File: src/rtl/iir_frame_sched.sv
// Frame scheduler in front of a free-running IIR filter.
// Collects FRAME input samples, bursts them into the filter followed by TAIL
// zeros, and captures each filter result LAT clocks later into an output FIFO.
// The filter is held cleared between frames.
// Optional feature: define IIR_SCHED_OVF_EN to add ovf_cnt, a saturating count
// of captured results at full-scale (+max or -max).
module iir_frame_sched #(
  parameter int W     = 11,
  parameter int FRAME = 16,
  parameter int TAIL  = 8,
  parameter int LAT   = 1,
  parameter int DEPTH = 32
) (
  input  logic         clk,
  input  logic         rst,
  input  logic         abort,
  input  logic         in_valid,
  output logic         in_ready,
  input  logic [W-1:0] in_data,
  output logic         out_valid,
  input  logic         out_ready,
  output logic [W-1:0] out_data,
  output logic         iir_rst,
  output logic [W-1:0] iir_x,
  input  logic [W-1:0] iir_z,
  output logic         busy
`ifdef IIR_SCHED_OVF_EN
  ,
  output logic [7:0]   ovf_cnt
`endif
);

  localparam int IW   = (FRAME > 1) ? $clog2(FRAME) : 1;
  localparam int NW   = $clog2(FRAME + 1);
  localparam int CW   = $clog2(FRAME + TAIL + LAT + 1);
  localparam int PW   = (DEPTH > 1) ? $clog2(DEPTH) : 1;
  localparam int OW   = $clog2(DEPTH + 1);
  localparam int NEED = FRAME + TAIL;

  typedef enum logic [1:0] {
    S_IDLE,
    S_BURST,
    S_TAIL,
    S_DRAIN
  } state_t;

  state_t          r_state;
  state_t          w_state_nxt;
  logic [CW-1:0]   r_cnt;
  logic [CW-1:0]   w_cnt_nxt;

  logic [W-1:0]    r_buf [FRAME];
  logic [NW-1:0]   r_in_cnt;

  logic            r_iir_rst;
  logic [W-1:0]    r_iir_x;
  logic            r_busy;
  logic            r_xv;
  logic [LAT-1:0]  r_cap;

  logic [W-1:0]    r_mem [DEPTH];
  logic [PW-1:0]   r_wp;
  logic [PW-1:0]   r_rp;
  logic [OW-1:0]   r_ocnt;

  logic            w_accept;
  logic            w_push;
  logic            w_pop;
  logic            w_space_ok;
  logic            w_frame_done;

  // Handshake and status decode
  assign in_ready     = (r_state == S_IDLE) && (r_in_cnt < NW'(FRAME)) && !abort && !rst;
  assign w_accept     = in_valid && in_ready;
  assign out_valid    = (r_ocnt != '0);
  assign out_data     = r_mem[r_rp];
  assign w_pop        = out_valid && out_ready;
  assign w_push       = r_cap[LAT-1];
  // Pops in the current cycle are deliberately not credited as free space.
  assign w_space_ok   = (r_ocnt <= OW'(DEPTH - NEED));
  assign w_frame_done = (r_state == S_DRAIN) && (w_state_nxt == S_IDLE);

  assign iir_rst = r_iir_rst;
  assign iir_x   = r_iir_x;
  assign busy    = r_busy;

  // Next-state and phase counter
  always_comb begin
    w_state_nxt = r_state;
    w_cnt_nxt   = r_cnt;
    if (abort) begin
      w_state_nxt = S_IDLE;
      w_cnt_nxt   = '0;
    end else begin
      unique case (r_state)
        S_IDLE: begin
          if ((r_in_cnt == NW'(FRAME)) && w_space_ok) begin
            w_state_nxt = S_BURST;
            w_cnt_nxt   = '0;
          end
        end
        S_BURST: begin
          if (r_cnt == CW'(FRAME - 1)) begin
            w_state_nxt = (TAIL == 0) ? S_DRAIN : S_TAIL;
            w_cnt_nxt   = '0;
          end else begin
            w_cnt_nxt = r_cnt + CW'(1);
          end
        end
        S_TAIL: begin
          if (r_cnt == CW'(TAIL - 1)) begin
            w_state_nxt = S_DRAIN;
            w_cnt_nxt   = '0;
          end else begin
            w_cnt_nxt = r_cnt + CW'(1);
          end
        end
        S_DRAIN: begin
          if (r_cnt == CW'(LAT - 1)) begin
            w_state_nxt = S_IDLE;
            w_cnt_nxt   = '0;
          end else begin
            w_cnt_nxt = r_cnt + CW'(1);
          end
        end
        default: begin
          w_state_nxt = S_IDLE;
          w_cnt_nxt   = '0;
        end
      endcase
    end
  end

  // State register plus registered filter-side outputs derived from next state
  always_ff @(posedge clk or posedge rst) begin
    if (rst) begin
      r_state   <= S_IDLE;
      r_cnt     <= '0;
      r_iir_rst <= 1'b1;
      r_iir_x   <= '0;
      r_busy    <= 1'b0;
      r_xv      <= 1'b0;
    end else begin
      r_state   <= w_state_nxt;
      r_cnt     <= w_cnt_nxt;
      r_iir_rst <= (w_state_nxt == S_IDLE);
      r_busy    <= (w_state_nxt != S_IDLE);
      r_xv      <= (w_state_nxt == S_BURST) || (w_state_nxt == S_TAIL);
      // Sample index equals the next phase count, so iir_x lines up with the state it belongs to.
      r_iir_x   <= (w_state_nxt == S_BURST) ? r_buf[w_cnt_nxt[IW-1:0]] : '0;
    end
  end

  // Capture pipe: marks which filter outputs belong to the current frame
  always_ff @(posedge clk or posedge rst) begin
    if (rst) begin
      r_cap <= '0;
    end else if (abort) begin
      r_cap <= '0;
    end else begin
      r_cap[0] <= r_xv;
      for (int unsigned i = 1; i < LAT; i++) begin
        r_cap[i] <= r_cap[i-1];
      end
    end
  end

  // Input sample count; cleared on abort and when a frame completes
  always_ff @(posedge clk or posedge rst) begin
    if (rst) begin
      r_in_cnt <= '0;
    end else if (abort || w_frame_done) begin
      r_in_cnt <= '0;
    end else if (w_accept) begin
      r_in_cnt <= r_in_cnt + NW'(1);
    end
  end

  // Input sample storage, written in arrival order
  always_ff @(posedge clk) begin
    if (w_accept) begin
      r_buf[r_in_cnt[IW-1:0]] <= in_data;
    end
  end

  // Output FIFO storage
  always_ff @(posedge clk) begin
    if (w_push) begin
      r_mem[r_wp] <= iir_z;
    end
  end

  // Output FIFO pointers and occupancy
  always_ff @(posedge clk or posedge rst) begin
    if (rst) begin
      r_wp   <= '0;
      r_rp   <= '0;
      r_ocnt <= '0;
    end else begin
      if (w_push) begin
        r_wp <= (r_wp == PW'(DEPTH - 1)) ? '0 : r_wp + PW'(1);
      end
      if (w_pop) begin
        r_rp <= (r_rp == PW'(DEPTH - 1)) ? '0 : r_rp + PW'(1);
      end
      unique case ({w_push, w_pop})
        2'b10:   r_ocnt <= r_ocnt + OW'(1);
        2'b01:   r_ocnt <= r_ocnt - OW'(1);
        default: r_ocnt <= r_ocnt;
      endcase
    end
  end

`ifdef IIR_SCHED_OVF_EN
  localparam logic [W-1:0] ZMAX = {1'b0, {(W-1){1'b1}}};
  localparam logic [W-1:0] ZMIN = {1'b1, {(W-1){1'b0}}};
  logic [7:0] r_ovf;
  assign ovf_cnt = r_ovf;

  // Saturating count of full-scale captured results
  always_ff @(posedge clk or posedge rst) begin
    if (rst) begin
      r_ovf <= '0;
    end else if (w_push && ((iir_z == ZMAX) || (iir_z == ZMIN)) && (r_ovf != '1)) begin
      r_ovf <= r_ovf + 8'd1;
    end
  end
`endif

endmodule

File: config.mk
export PLATFORM = ihp-sg13g2
export DESIGN_NAME = iir_frame_sched
export DESIGN_NICKNAME = d
export VERILOG_FILES = /design/src/rtl/iir_frame_sched.sv
export SDC_FILE = /design/constraint.sdc
export NUM_CORES = 1
export LEC_CHECK = 0
export BUFFER_PORTS_ARGS = -buffer_cell sg13g2_buf_4
export CORE_AREA = 20 20 323 326
export CTS_CLUSTER_DIAMETER = 80
export DETAILED_ROUTE_END_ITERATION = 8
export DIE_AREA = 0 0 343 346
export HOLD_SLACK_MARGIN = 0.12
export PLACE_DENSITY = 0.82
export SLEW_MARGIN = 30
export SYNTH_ARGS = -nofsm -noshare
export SYNTH_HDL_FRONTEND = slang
export SYNTH_SLANG_ARGS = --single-unit
export TNS_END_PERCENT = 5
File: constraint.sdc
create_clock -name clk -period 1.4 [get_ports clk]
set_input_delay 0.07 -clock clk [delete_from_list [all_inputs] [get_ports clk]]
set_output_delay 0.07 -clock clk [all_outputs]
set_load 0.1 [all_outputs]
* After elaboration in Yosys (flattened, before gate mapping)
Memories as Yosys holds them, arrays and structs flattened.
Index checks and enable logic that the tools add are counted.
Widths: inputs -> output; s select.
** Storage, ports and cells
- Memories kept :: 2
- Bits in writable memories :: 528
- Input port bits :: 27
- Flip-flop bits (word level) :: 43
** Cells by class
- $add $sub $neg :: 6
- Equal/unequal tests :: 13
- Mux-type cells :: 23
- Reductions and logical operators :: 18
- Order comparisons :: 2
** Memory list
- r_mem :: depth 32, width 11, rd ports 1, clocked after memory_dff 0, write ports 1, RTL line 61 : logic [W-1:0] r_mem [DEPTH];
- r_buf :: depth 16, width 11, rd ports 1, clocked after memory_dff 0, write ports 1, RTL line 52 : logic [W-1:0] r_buf [FRAME];
** Operators with widths (number)
- $mux 5 :: 9
- $add 5x1->5 const B :: 4
- $pmux 5 s4 :: 1
- $eq 5x5->1 const B :: 3
- $pmux 6 s2 :: 1
- $mux 11 :: 1
- $mux 2 :: 5
- $eq 2x2->1 const B :: 4
- $pmux 2 s4 :: 1
- $logic_and 1x1->1 :: 7
- $add 6x1->6 const B :: 1
- $eq 2x1->1 const B :: 3
- $le 6x4->1 const B :: 1
- $reduce_bool 2->1 :: 3
- $reduce_bool 6->1 :: 1
- $sub 6x1->6 const B :: 1
- $eq 5x3->1 const B :: 1
- $eq 5x4->1 const B :: 1
- $logic_not 5->1 :: 1
- $lt 5x5->1 const B :: 1
- $mux 1 :: 5
- $logic_not 2->1 :: 2
- $ne 3x2->1 const B :: 1
- $logic_not 1->1 :: 2
- $logic_or 1x1->1 :: 2

* Logic depth before layout (Yosys ltp)
Gate-level depths: netlist (run 1).
- Depth after elaboration :: 9
- Gate-level depth with buffers :: 14
- Depth with buffers taken out :: 9

* Worst setup path after synthesis (run 1)
OpenSTA, ideal clock, no wires.
- Path kind :: register to register
- Start :: register r_state[1]
- End :: memory r_buf[15][5]
- Required time :: 1282 ps
- Setup slack :: -772 ps
- Arrival :: 2053 ps
- Cell stages (with the launch flop) :: 14
- Period minus slack after synthesis :: 2172 ps
- Cell sequence :: dfrbpq_1 -> buf_4 -> or2_1 -> buf_4 -> buf_8 -> nor4_2 -> nand3_1 -> buf_4 -> nor2_2 -> buf_4 -> nand3_1 -> buf_4 -> buf_8 -> mux2_1
** On the way
- Cells in the longest elaborated chain, start to end :: 7
** Ends and longest elaborated chain
- start, declared :: RTL line 47 : state_t r_state;
- start signal, assigned :: RTL line 144 : r_state <= w_state_nxt;
- $logic_not 2->1 :: RTL line 73 : assign in_ready = (r_state == S_IDLE) && (r_in_cnt < NW'(FRAME)) && !abort && !rst;
- $logic_and 1x1->1 (3 in series) :: RTL line 73
- named net in_ready :: RTL line 18 : output logic in_ready,
- $logic_and 1x1->1 :: RTL line 74 : assign w_accept = in_valid && in_ready;
- $mux 1 :: RTL line 181 : if (w_accept) begin
- $mux 1 (not written as such) :: RTL line 182 : r_buf[r_in_cnt[IW-1:0]] <= in_data;
- end, declared :: RTL line 52
The timed path passes the listed nets, and every way through them passes these cells.

* Worst setup path in the final report (run 1)
- Start :: register r_rp[0]
- End :: output port out_data[5]
** On the way
- Cells in the longest elaborated chain, start to end :: 1
** Ends and longest elaborated chain
- start, declared :: RTL line 63 : logic [PW-1:0] r_rp;
- start signal, assigned :: RTL line 204 : r_rp <= (r_rp == PW'(DEPTH - 1)) ? '0 : r_rp + PW'(1);
- $mem_v2 32x11
- end, declared :: RTL line 22 : output logic [W-1:0] out_data,
No other way between the ends.

==> run summary, run 1 <==
Cell Chain, Critical Path - buf_8, buf_8, mux4_1, mux4_1, mux2_1, buf_8
Fillers - 3,768
Cell Pwr Density - 733 nW/µm²
Die ar. - 119,000 µm²
Kind of critical path - flop to output port
Mapped cell area - 49,900 µm²
Share of layout cells above drive strength 1 - 0.148
Internal Power - 37.4 mW
Metal3 wire length - 37,500 µm
Final TNS setup - -6.44 ns
Max Slew Vio Count - 0
Vias - 17,800
Initial core utilization - 0.545
P&R area growth vs syn - 23.9%
Post-layout util - 0.676
Register area share after synthesis - 0.561
Diodes inserted - 0
Grt total ovfl - 0
Crit path capture type - output port
Headroom to the max-slew limit - 0.876
Number of max-fanout violations in the final report - 1
Worst path max stage delay - 0.27 ns
Startpoint Class - flop
Post-DRT Antenna Nets - 0
I/O pin count - 53
Hold_ws - 0.272 ns
Final #Nets - 2,856
Ys flop type - dfrbpq_1
Crit-path slowest cell - mux4_1
GP Congestion - 0.481
Clk Latency, worst-skew pair - 0.34 ns
Die W - 343 µm
Setup WS pre-CTS - -0.214 ns
CTS H-tree depth - 4
Switching share of power - 0.174
Worst vdd ir - 8.39 mV
CTS tree - built
Worst slew pin tran - 0.311 ns
Max FO, Critical Path - 8
Unrepaired setup endpoints after global routing - true
Most frequent CP cell - buf_8
Clk pwr share - 0.331
Routed wl Metal4 - 4190 µm
Violated checks - max-fanout violations, negative setup slack
Initial antenna violation count - 0
Final HPWL DP - 70,000 µm
Yosys warning count - 1
First-pass GRT wire length - 141,000 µm
Required time of the worst setup path - 1.33 ns
Root Buffer Master - buf_16
TritonCTS Buffers - 89
Largest net degree at the start of global routing - 17
Synthesized instance count - 1,981
# Taps - 0
Period Utilization, post-route - 1.25
Pre-antenna DRT Iters - 5
Fin worst setup slack - -0.356 ns
Sequential power share - 0.506
Clk_skew - 0.0160 ns
Arr. time, crit path - 1.69 ns
Die Y - 346 µm
Clock transition at path regs - 0.02 ns
Clk sinks - 571
Final Hold Vio Count - 0
Vias per cell - 6.29
Synthesis-stage register bit count - 571
GRT Util Overall - 0.101
Site Rows - 80
Outcome - complete, but fails checks
Peak Freq - 0.569 GHz
Synth cell types - 42
Metal2 WL - 52,200 µm
Initial DRC Count - 988
Final min period - 1.76 ns
Comb pwr share - 0.163
Max-Cap Viols - 0
DRC viols - 0
Port Buffers - 52
Avg Cell Area, Syn - 25.2 µm²
Type of the worst min-delay path - flop to flop
Leak pwr - 2370 nW
Final setup violation count - 92
Clock Path Buffers - 3
Vias in the first global route - 18,700
Total net switching power - 7.85 mW
Core area - 91,400 µm²
DRT Wirelength - 93,900 µm
DR WL/cell - 33.1 µm
==> through the flow <==
stage	power (mW)	std cells	instance area (µm²)
6_report	45.3	2838	61800
5_1_grt	46.2	2838	61800
4_1_cts	45.1	2828	61400
3_5_place_dp	30.0	2701	56200
3_3_place_gp	29.9	2701	56200
2_1_floorplan	28.3	2508	53700
==> critical path: cells and delay by family, from the launching register on <==
| kind | cells | cell delay [ns] |
|---|---|---|
| flops | 1 | 0.26 |
| mux | 3 | 0.72 |
| buf+inv | 3 | 0.38 |
==> synthesized netlist by cell type, types with 8 or more instances <==
cell      count  area (µm²)
dfrbpq_1    571       28000
buf_8        12         283
and2_1       15         136
nand3_1      27         245
nand2b_1     11        99.8
or3_1        14         178
nor2_2        8        87.1
a22oi_1      28         304
xnor2_1      15         218
nor2_1       69         501
buf_2        32         290
nand4_1      14         152
nand2_1      54         392
nor3_1        8        72.6
nor3_2       13         212
mux2_1      567       10300
buf_4        33         479
buf_1       159        1150
a21oi_1      71         644
inv_1        16        87.1
nor2b_1       8        72.6
mux4_1      122        4650
nand2_2      10         109
a221oi_1     11         160
a21o_1       10         127
o21ai_1      27         245
or2_1        21         191
==> final cells by class <==
type | instances | area (µm²) | share of cell area
flip-flops and latches | 571 | 28000 | 0.453
multi-input cells | 1151 | 19600 | 0.317
repair buffers | 468 | 5830 | 0.0943
clock buffers | 97 | 4400 | 0.0712
tie cells | 528 | 3830 | 0.0620
inverters | 20 | 120 | 0.00194
clock inverters | 3 | 20.0 | 0.000323
==> metal layers <==
layer | GRT usage | up-vias | part of all wire
Metal3 | 0.147 | 534 | 0.40
Metal4 | 0.00543 | 2 | 0.045
Metal2 | 0.265 | 8400 | 0.56
Metal5 | 0 | - | 0.000043
Metal1 | - | 8908 | -
==> cell usage in the layout, fill, tap and decap left out, drive strengths merged, types with 12 or more instances in the layout <==
cell | Yosys | final
o21ai | 27 | 27
buf | 238 | 538
nor3 | 21 | 21
and2 | 15 | 15
nand2b | 12 | 12
a21oi | 73 | 73
tiehi | 1 | 528
a22oi | 28 | 28
dlygate4sd3 | 0 | 26
nand3 | 27 | 27
nand4 | 14 | 14
nor2 | 77 | 77
inv | 20 | 23
mux4 | 122 | 122
mux2 | 567 | 567
xnor2 | 15 | 15
nand2 | 64 | 64
or3 | 14 | 14
or2 | 21 | 21
dfrbpq | 571 | 571
==> kinds of logic (layout without fill, tap and decap cells) <==
logic type,Yosys count,count (layout),synth area share
AO/OA/AOI/OAI,149,149,0.0303
multiplexers,689,689,0.300
buffers and inverters,258,588,0.0485
other,1,528,0.000146
flip-flops,571,571,0.561
AND/OR/NAND/NOR,292,292,0.0543
XOR/XNOR,21,21,0.00611
==> worst paths after layout <==
kind	start	endpoint	slack [ns]	depth (start not counted)
max	r_rp[0]	out_data[5]	-0.36	6
min	r_xv	r_cap	0.27	1
max reg2reg	r_ocnt[5]	iir_x[3]	-0.17	10
min reg2reg	r_xv	r_cap	0.27	1
max in group asynchronous	rst	r_wp[3]	0.46	5
min in group asynchronous	rst	r_cnt[3]	0.44	3
==> sequential cells by signal, indices dropped and copies added, names as in the netlist <==
register,flops
r_xv,1
r_mem,352
busy,1
r_wp,5
r_buf,176
iir_x,11
r_in_cnt,5
iir_rst,1
r_cap,1
r_state,2
r_cnt,5
r_ocnt,6
r_rp,5
==> timing repair <==
item,CTS,global route
endpoints found under the setup margin,184,290
cloned,0,0
hold endpoints to repair,260,0
hold buffers,27,0
setup buffers,0,11
gates resized for setup,53,67
pin swaps,26,29
==> power groups by stage <==
stage	sequential (mW)	clock, mW	combinational (mW)
2_1_floorplan	22.9	0	5.42
3_3_place_gp	23.0	0	6.90
3_5_place_dp	23.0	0	6.94
4_1_cts	22.9	15.1	7.17
5_1_grt	22.9	15.6	7.63
6_report	22.9	15.0	7.36
(Power assumes the default switching activity.)
==> inputs of run 2 (changes only) <==
CORE_AREA = 20 20 339 310   (was 20 20 323 326)
DIE_AREA = 0 0 359 330   (was 0 0 343 346)
==> run summary, run 2 (same netlist as run 1, synthesis figures left out) <==
Core area - 91,600 µm²
Arr. time, crit path - 1.91 ns
Fin worst setup slack - -0.310 ns
Layout Cells excl Fill - 2,864
Final HPWL DP - 68,900 µm
Routed wl Metal4 - 4070 µm
Max reg flops - 352
Initial core utilization - 0.545
Number of max-fanout violations in the final report - 1
Startpoint Class - flop
First-pass GRT wire length - 143,000 µm
Final #Nets - 2,883
Metal2 WL - 52,200 µm
Placed Area - 56,100 µm²
Violated checks - max-fanout violations, negative setup slack
Kind of critical path - flop to flop
Worst vdd ir - 6.68 mV
DRC viols - 0
Type of the worst min-delay path - flop to flop
WHS Path Cells - 1
Pre-antenna DRT Iters - 5
Vias in the first global route - 19,100
Clk_skew - 0.0112 ns
Setup WS pre-CTS - -0.421 ns
Worst slew pin tran - 0.317 ns
Crit path capture type - flop
Outcome - complete, but fails checks
GRT Util Overall - 0.102
Die Y - 330 µm
Final TNS setup - -15.47 ns
Placed cell count - 2,703
Grt total ovfl - 0
Clock transition at path regs - 0.02 ns
Most frequent cells in the layout - mux2_1 (564), dfrbpq_1 (561), tiehi (528)
Required time of the worst setup path - 1.60 ns
Post-route cell area - 62,500 µm²
R2R depth - 11
Die ar. - 118,000 µm²
Root Buffer Master - buf_16
Peak Freq - 0.585 GHz
Initial antenna violation count - 0
Die W - 359 µm
DR WL/cell - 33.3 µm
CTS H-tree depth - 4
Period Utilization, post-route - 1.22
Largest net degree at the start of global routing - 17
Fillers - 3,596
Max-Cap Viols - 0
DRT Wirelength - 95,400 µm
TritonCTS Buffers - 89
# Taps - 0
Site Rows - 76
I/O pin count - 53
Commonest non-fill, non-tap cell in the layout - mux2_1
Headroom to the max-slew limit - 0.874
Clock Path Buffers - 3
GP Congestion - 0.471
Vias - 18,200
Vias per cell - 6.34
Metal3 wire length - 39,100 µm
Min-delay src - r_xv
Final min period - 1.71 ns
Unrepaired setup endpoints after global routing - true
Diodes inserted - 0
Leak pwr - 2380 nW
P&R area growth vs syn - 25.3%
Post-DRT Antenna Nets - 0
FF-to-FF Start - r_ocnt[0]
Max FO, Critical Path - 8
Port Buffers - 52
Share of layout cells above drive strength 1 - 0.157
Final Hold Vio Count - 0
Max Slew Vio Count - 0
Initial DRC Count - 968
Worst Setup SP - r_ocnt[0]
Final setup violation count - 193
CTS tree - built
Clk Latency, worst-skew pair - 0.33 ns
Largest register by flop count - r_mem
Cell Pwr Density - 729 nW/µm²
Clk sinks - 571
[run 2: cell count changes in the layout (fill, tap and decap cells not counted), sizes merged]
cell / previous run / this run
inv: 23 / 22
dlygate4sd2: 1 / 0
buf: 538 / 566
[run 2: path summary, 6_finish.rpt]
kind	to	slack [ns]
setup / recovery	iir_x[4]	-0.31
hold / removal	r_cap	0.26
setup reg to reg	iir_x[4]	-0.31
hold reg to reg	r_cap	0.26
max in group asynchronous	r_ocnt[5]	0.41
min in group asynchronous	r_cnt[2]	0.55
[run 2: routing by layer]
layer | part of all wire | up-vias | track usage
Metal4 | 0.043 | 8 | 0.00395
Metal1 | - | 8952 | -
Metal5 | 0.00046 | - | 0
Metal2 | 0.55 | 8611 | 0.260
Metal3 | 0.41 | 588 | 0.156
[run 2: worst max-delay path, cell delays in order (launching register included)]
cell,delay (ns)
dfrbpq_2,0.19
or3_1,0.21
and2_1,0.11
o21ai_1,0.15
nand2_2,0.09
buf_1,0.10
buf_8,0.09
buf_16,0.08
mux2_1,0.12
a21o_1,0.13
a221oi_1,0.20
a21oi_2,0.12
[run 2: report_power, final]
part / internal [mW] / switching, mW
logic: 4.91 / 2.75
clock network: 10.1 / 4.95
registers: 22.7 / 0.236
[run 2: metrics by stage]
stage                      util  power [mW]  hold slack [ns]
after floorplan               -        28.3            0.236
after global placement    0.613        30.0            0.252
after detailed placement  0.613        30.1            0.252
after CTS                 0.675        45.5            0.202
after global routing      0.682        46.5            0.255
final                     0.682        45.6            0.260
[run 2: repair_timing]
item	CTS	global route
endpoints found under the setup margin	271	430
hold buffers	26	0
setup buffers	21	17
pin swaps	41	41
gates resized for setup	115	92
endpoints found under the hold margin	324	0
[run 2: final cells by class]
class / count / area (µm²) / area share
Sequential cell: 571 / 28000 / 0.448
Multi-Input combinational cell: 1151 / 19600 / 0.314
Timing Repair Buffer: 495 / 6470 / 0.104
Clock buffer: 97 / 4400 / 0.0704
Tie cell: 528 / 3830 / 0.0613
Inverter: 20 / 123 / 0.00198
Clock inverter: 2 / 16.3 / 0.000261
==> inputs of run 3 (changes only) <==
clock period = 1.5 ns   (was 1.4 ns; I/O delays follow)
==> run summary, run 3 (same netlist as run 1, synthesis figures left out) <==
DRC viols - 0
Headroom to the max-slew limit - 0.868
Clock Path Buffers - 3
Violated checks - max-fanout violations, negative setup slack
Fin worst setup slack - -0.234 ns
CTS tree - built
Leak pwr - 2400 nW
First-pass GRT wire length - 140,000 µm
GP Congestion - 0.482
Metal2 layer usage reported by global route - 0.262
DR WL/cell - 32.8 µm
Site Rows - 76
Vias - 17,700
Largest net degree at the start of global routing - 17
Busiest grt layer - Metal2
Setup WS pre-CTS - -0.169 ns
Placed cell count - 2,683
Die Y - 330 µm
Buf+Inv Stages, Crit Path - 5
Crit path capture type - flop
Clk_skew - 0.00811 ns
Unrepaired setup endpoints after global routing - true
Fillers - 3,785
CP delay by family, top - compound AO/OA/AOI/OAI gates
Core area - 91,600 µm²
Register Area - 28,000 µm²
Initial antenna violation count - 0
Final setup violation count - 52
Cell Chain, Critical Path - nor3_2, nand4_1, o21ai_1, nand2_2, buf_1, buf_8, buf_2, buf_4, buf_1, a22oi_1, a22oi_1, a21oi_1
Reg2reg setup slack - -0.23 ns
Peak Freq - 0.577 GHz
Clk Latency, worst-skew pair - 0.33 ns
Die W - 359 µm
Initial core utilization - 0.545
Most frequent cells in the layout - dfrbpq_1 (565), mux2_1 (561), tiehi (528)
Final Hold Vio Count - 0
I/O pin count - 53
Post-DRT Antenna Nets - 0
GR Util Metal3 - 0.150
Vias per cell - 6.27
Multi-input gate area - 19,600 µm²
Total power - 42.2 mW
Initial DRC Count - 1,080
Kind of critical path - flop to flop
Startpoint Class - flop
Layout Cells excl Fill - 2,825
Final TNS setup - -4.24 ns
Share of layout cells above drive strength 1 - 0.130
Outcome - complete, but fails checks
Diodes inserted - 0
Grt total ovfl - 0
Required time of the worst setup path - 1.70 ns
Cell Pwr Density - 688 nW/µm²
Clk sinks - 571
Max reg flops - 352
Clock transition at path regs - 0.02 ns
Arr. time, crit path - 1.93 ns
Pre-antenna DRT Iters - 5
CTS H-tree depth - 4
Period Utilization, post-route - 1.16
Max Slew Vio Count - 0
Number of max-fanout violations in the final report - 1
Metal4 Usage GRT - 0.00244
Vias in the first global route - 18,700
Final min period - 1.73 ns
Die ar. - 118,000 µm²
Final #Nets - 2,844
Worst slew pin tran - 0.332 ns
Port Buffers - 52
Worst path max stage delay - 0.20 ns
Max-Cap Viols - 0
Worst vdd ir - 6.74 mV
Crit-path slowest cell - o21ai_1
Type of the worst min-delay path - flop to flop
Max FO, Critical Path - 8
Final HPWL DP - 69,100 µm
Largest register by flop count - r_mem
TritonCTS Buffers - 89
Commonest non-fill, non-tap cell in the layout - dfrbpq_1
P&R area growth vs syn - 23.0%
# Taps - 0
Root Buffer Master - buf_16
GRT Util Overall - 0.101
DRT Wirelength - 92,700 µm
## run 3: power breakdown
| part | total (mW) | switching, mW | internal [mW] |
|---|---|---|---|
| clock network | 14.0 | 4.59 | 9.39 |
| registers | 21.4 | 0.216 | 21.1 |
| logic | 6.86 | 2.48 | 4.38 |
## run 3: what timing repair did
item                                    4_1_cts  5_1_grt
endpoints found under the setup margin       96      252
gates resized for setup                      53       54
cloned                                        0        0
hold buffers                                 28        0
pin swaps                                    19       22
setup buffers                                 3       12
endpoints found under the hold margin       251        0
## run 3: area by class of cell
| type | instances | area share |
|---|---|---|
| Clock inverter | 2 | 0.000266 |
| Tie cell | 528 | 0.0625 |
| Sequential cell | 571 | 0.456 |
| Timing Repair Buffer | 456 | 0.0880 |
| Multi-Input combinational cell | 1151 | 0.319 |
| Clock buffer | 97 | 0.0718 |
| Inverter | 20 | 0.00195 |
## run 3: stage by stage
stage               hold slack [ns]   util  area [µm²]
CTS                           0.202  0.666       61000
floorplan                     0.241      -       53700
global route                  0.237  0.670       61300
global placement              0.251  0.609       55700
finish                        0.258  0.670       61300
detailed placement            0.253  0.609       55700
## run 3: routing by layer
layer / wire (µm) / share of wire
Metal2: 51900 / 0.56
Metal5: 43 / 0.00046
Metal4: 2820 / 0.030
Metal3: 38000 / 0.41
## run 3: worst paths after layout
| path | from | end | depth (start not counted) |
|---|---|---|---|
| hold reg to reg | r_xv | r_cap | 1 |
| setup reg to reg | r_in_cnt[1] | iir_x[1] | 12 |
| setup / recovery | r_in_cnt[1] | iir_x[1] | 12 |
| max in group asynchronous | rst | iir_x[2] | 4 |
| hold / removal | r_xv | r_cap | 1 |
| min in group asynchronous | rst | r_rp[0] | 3 |
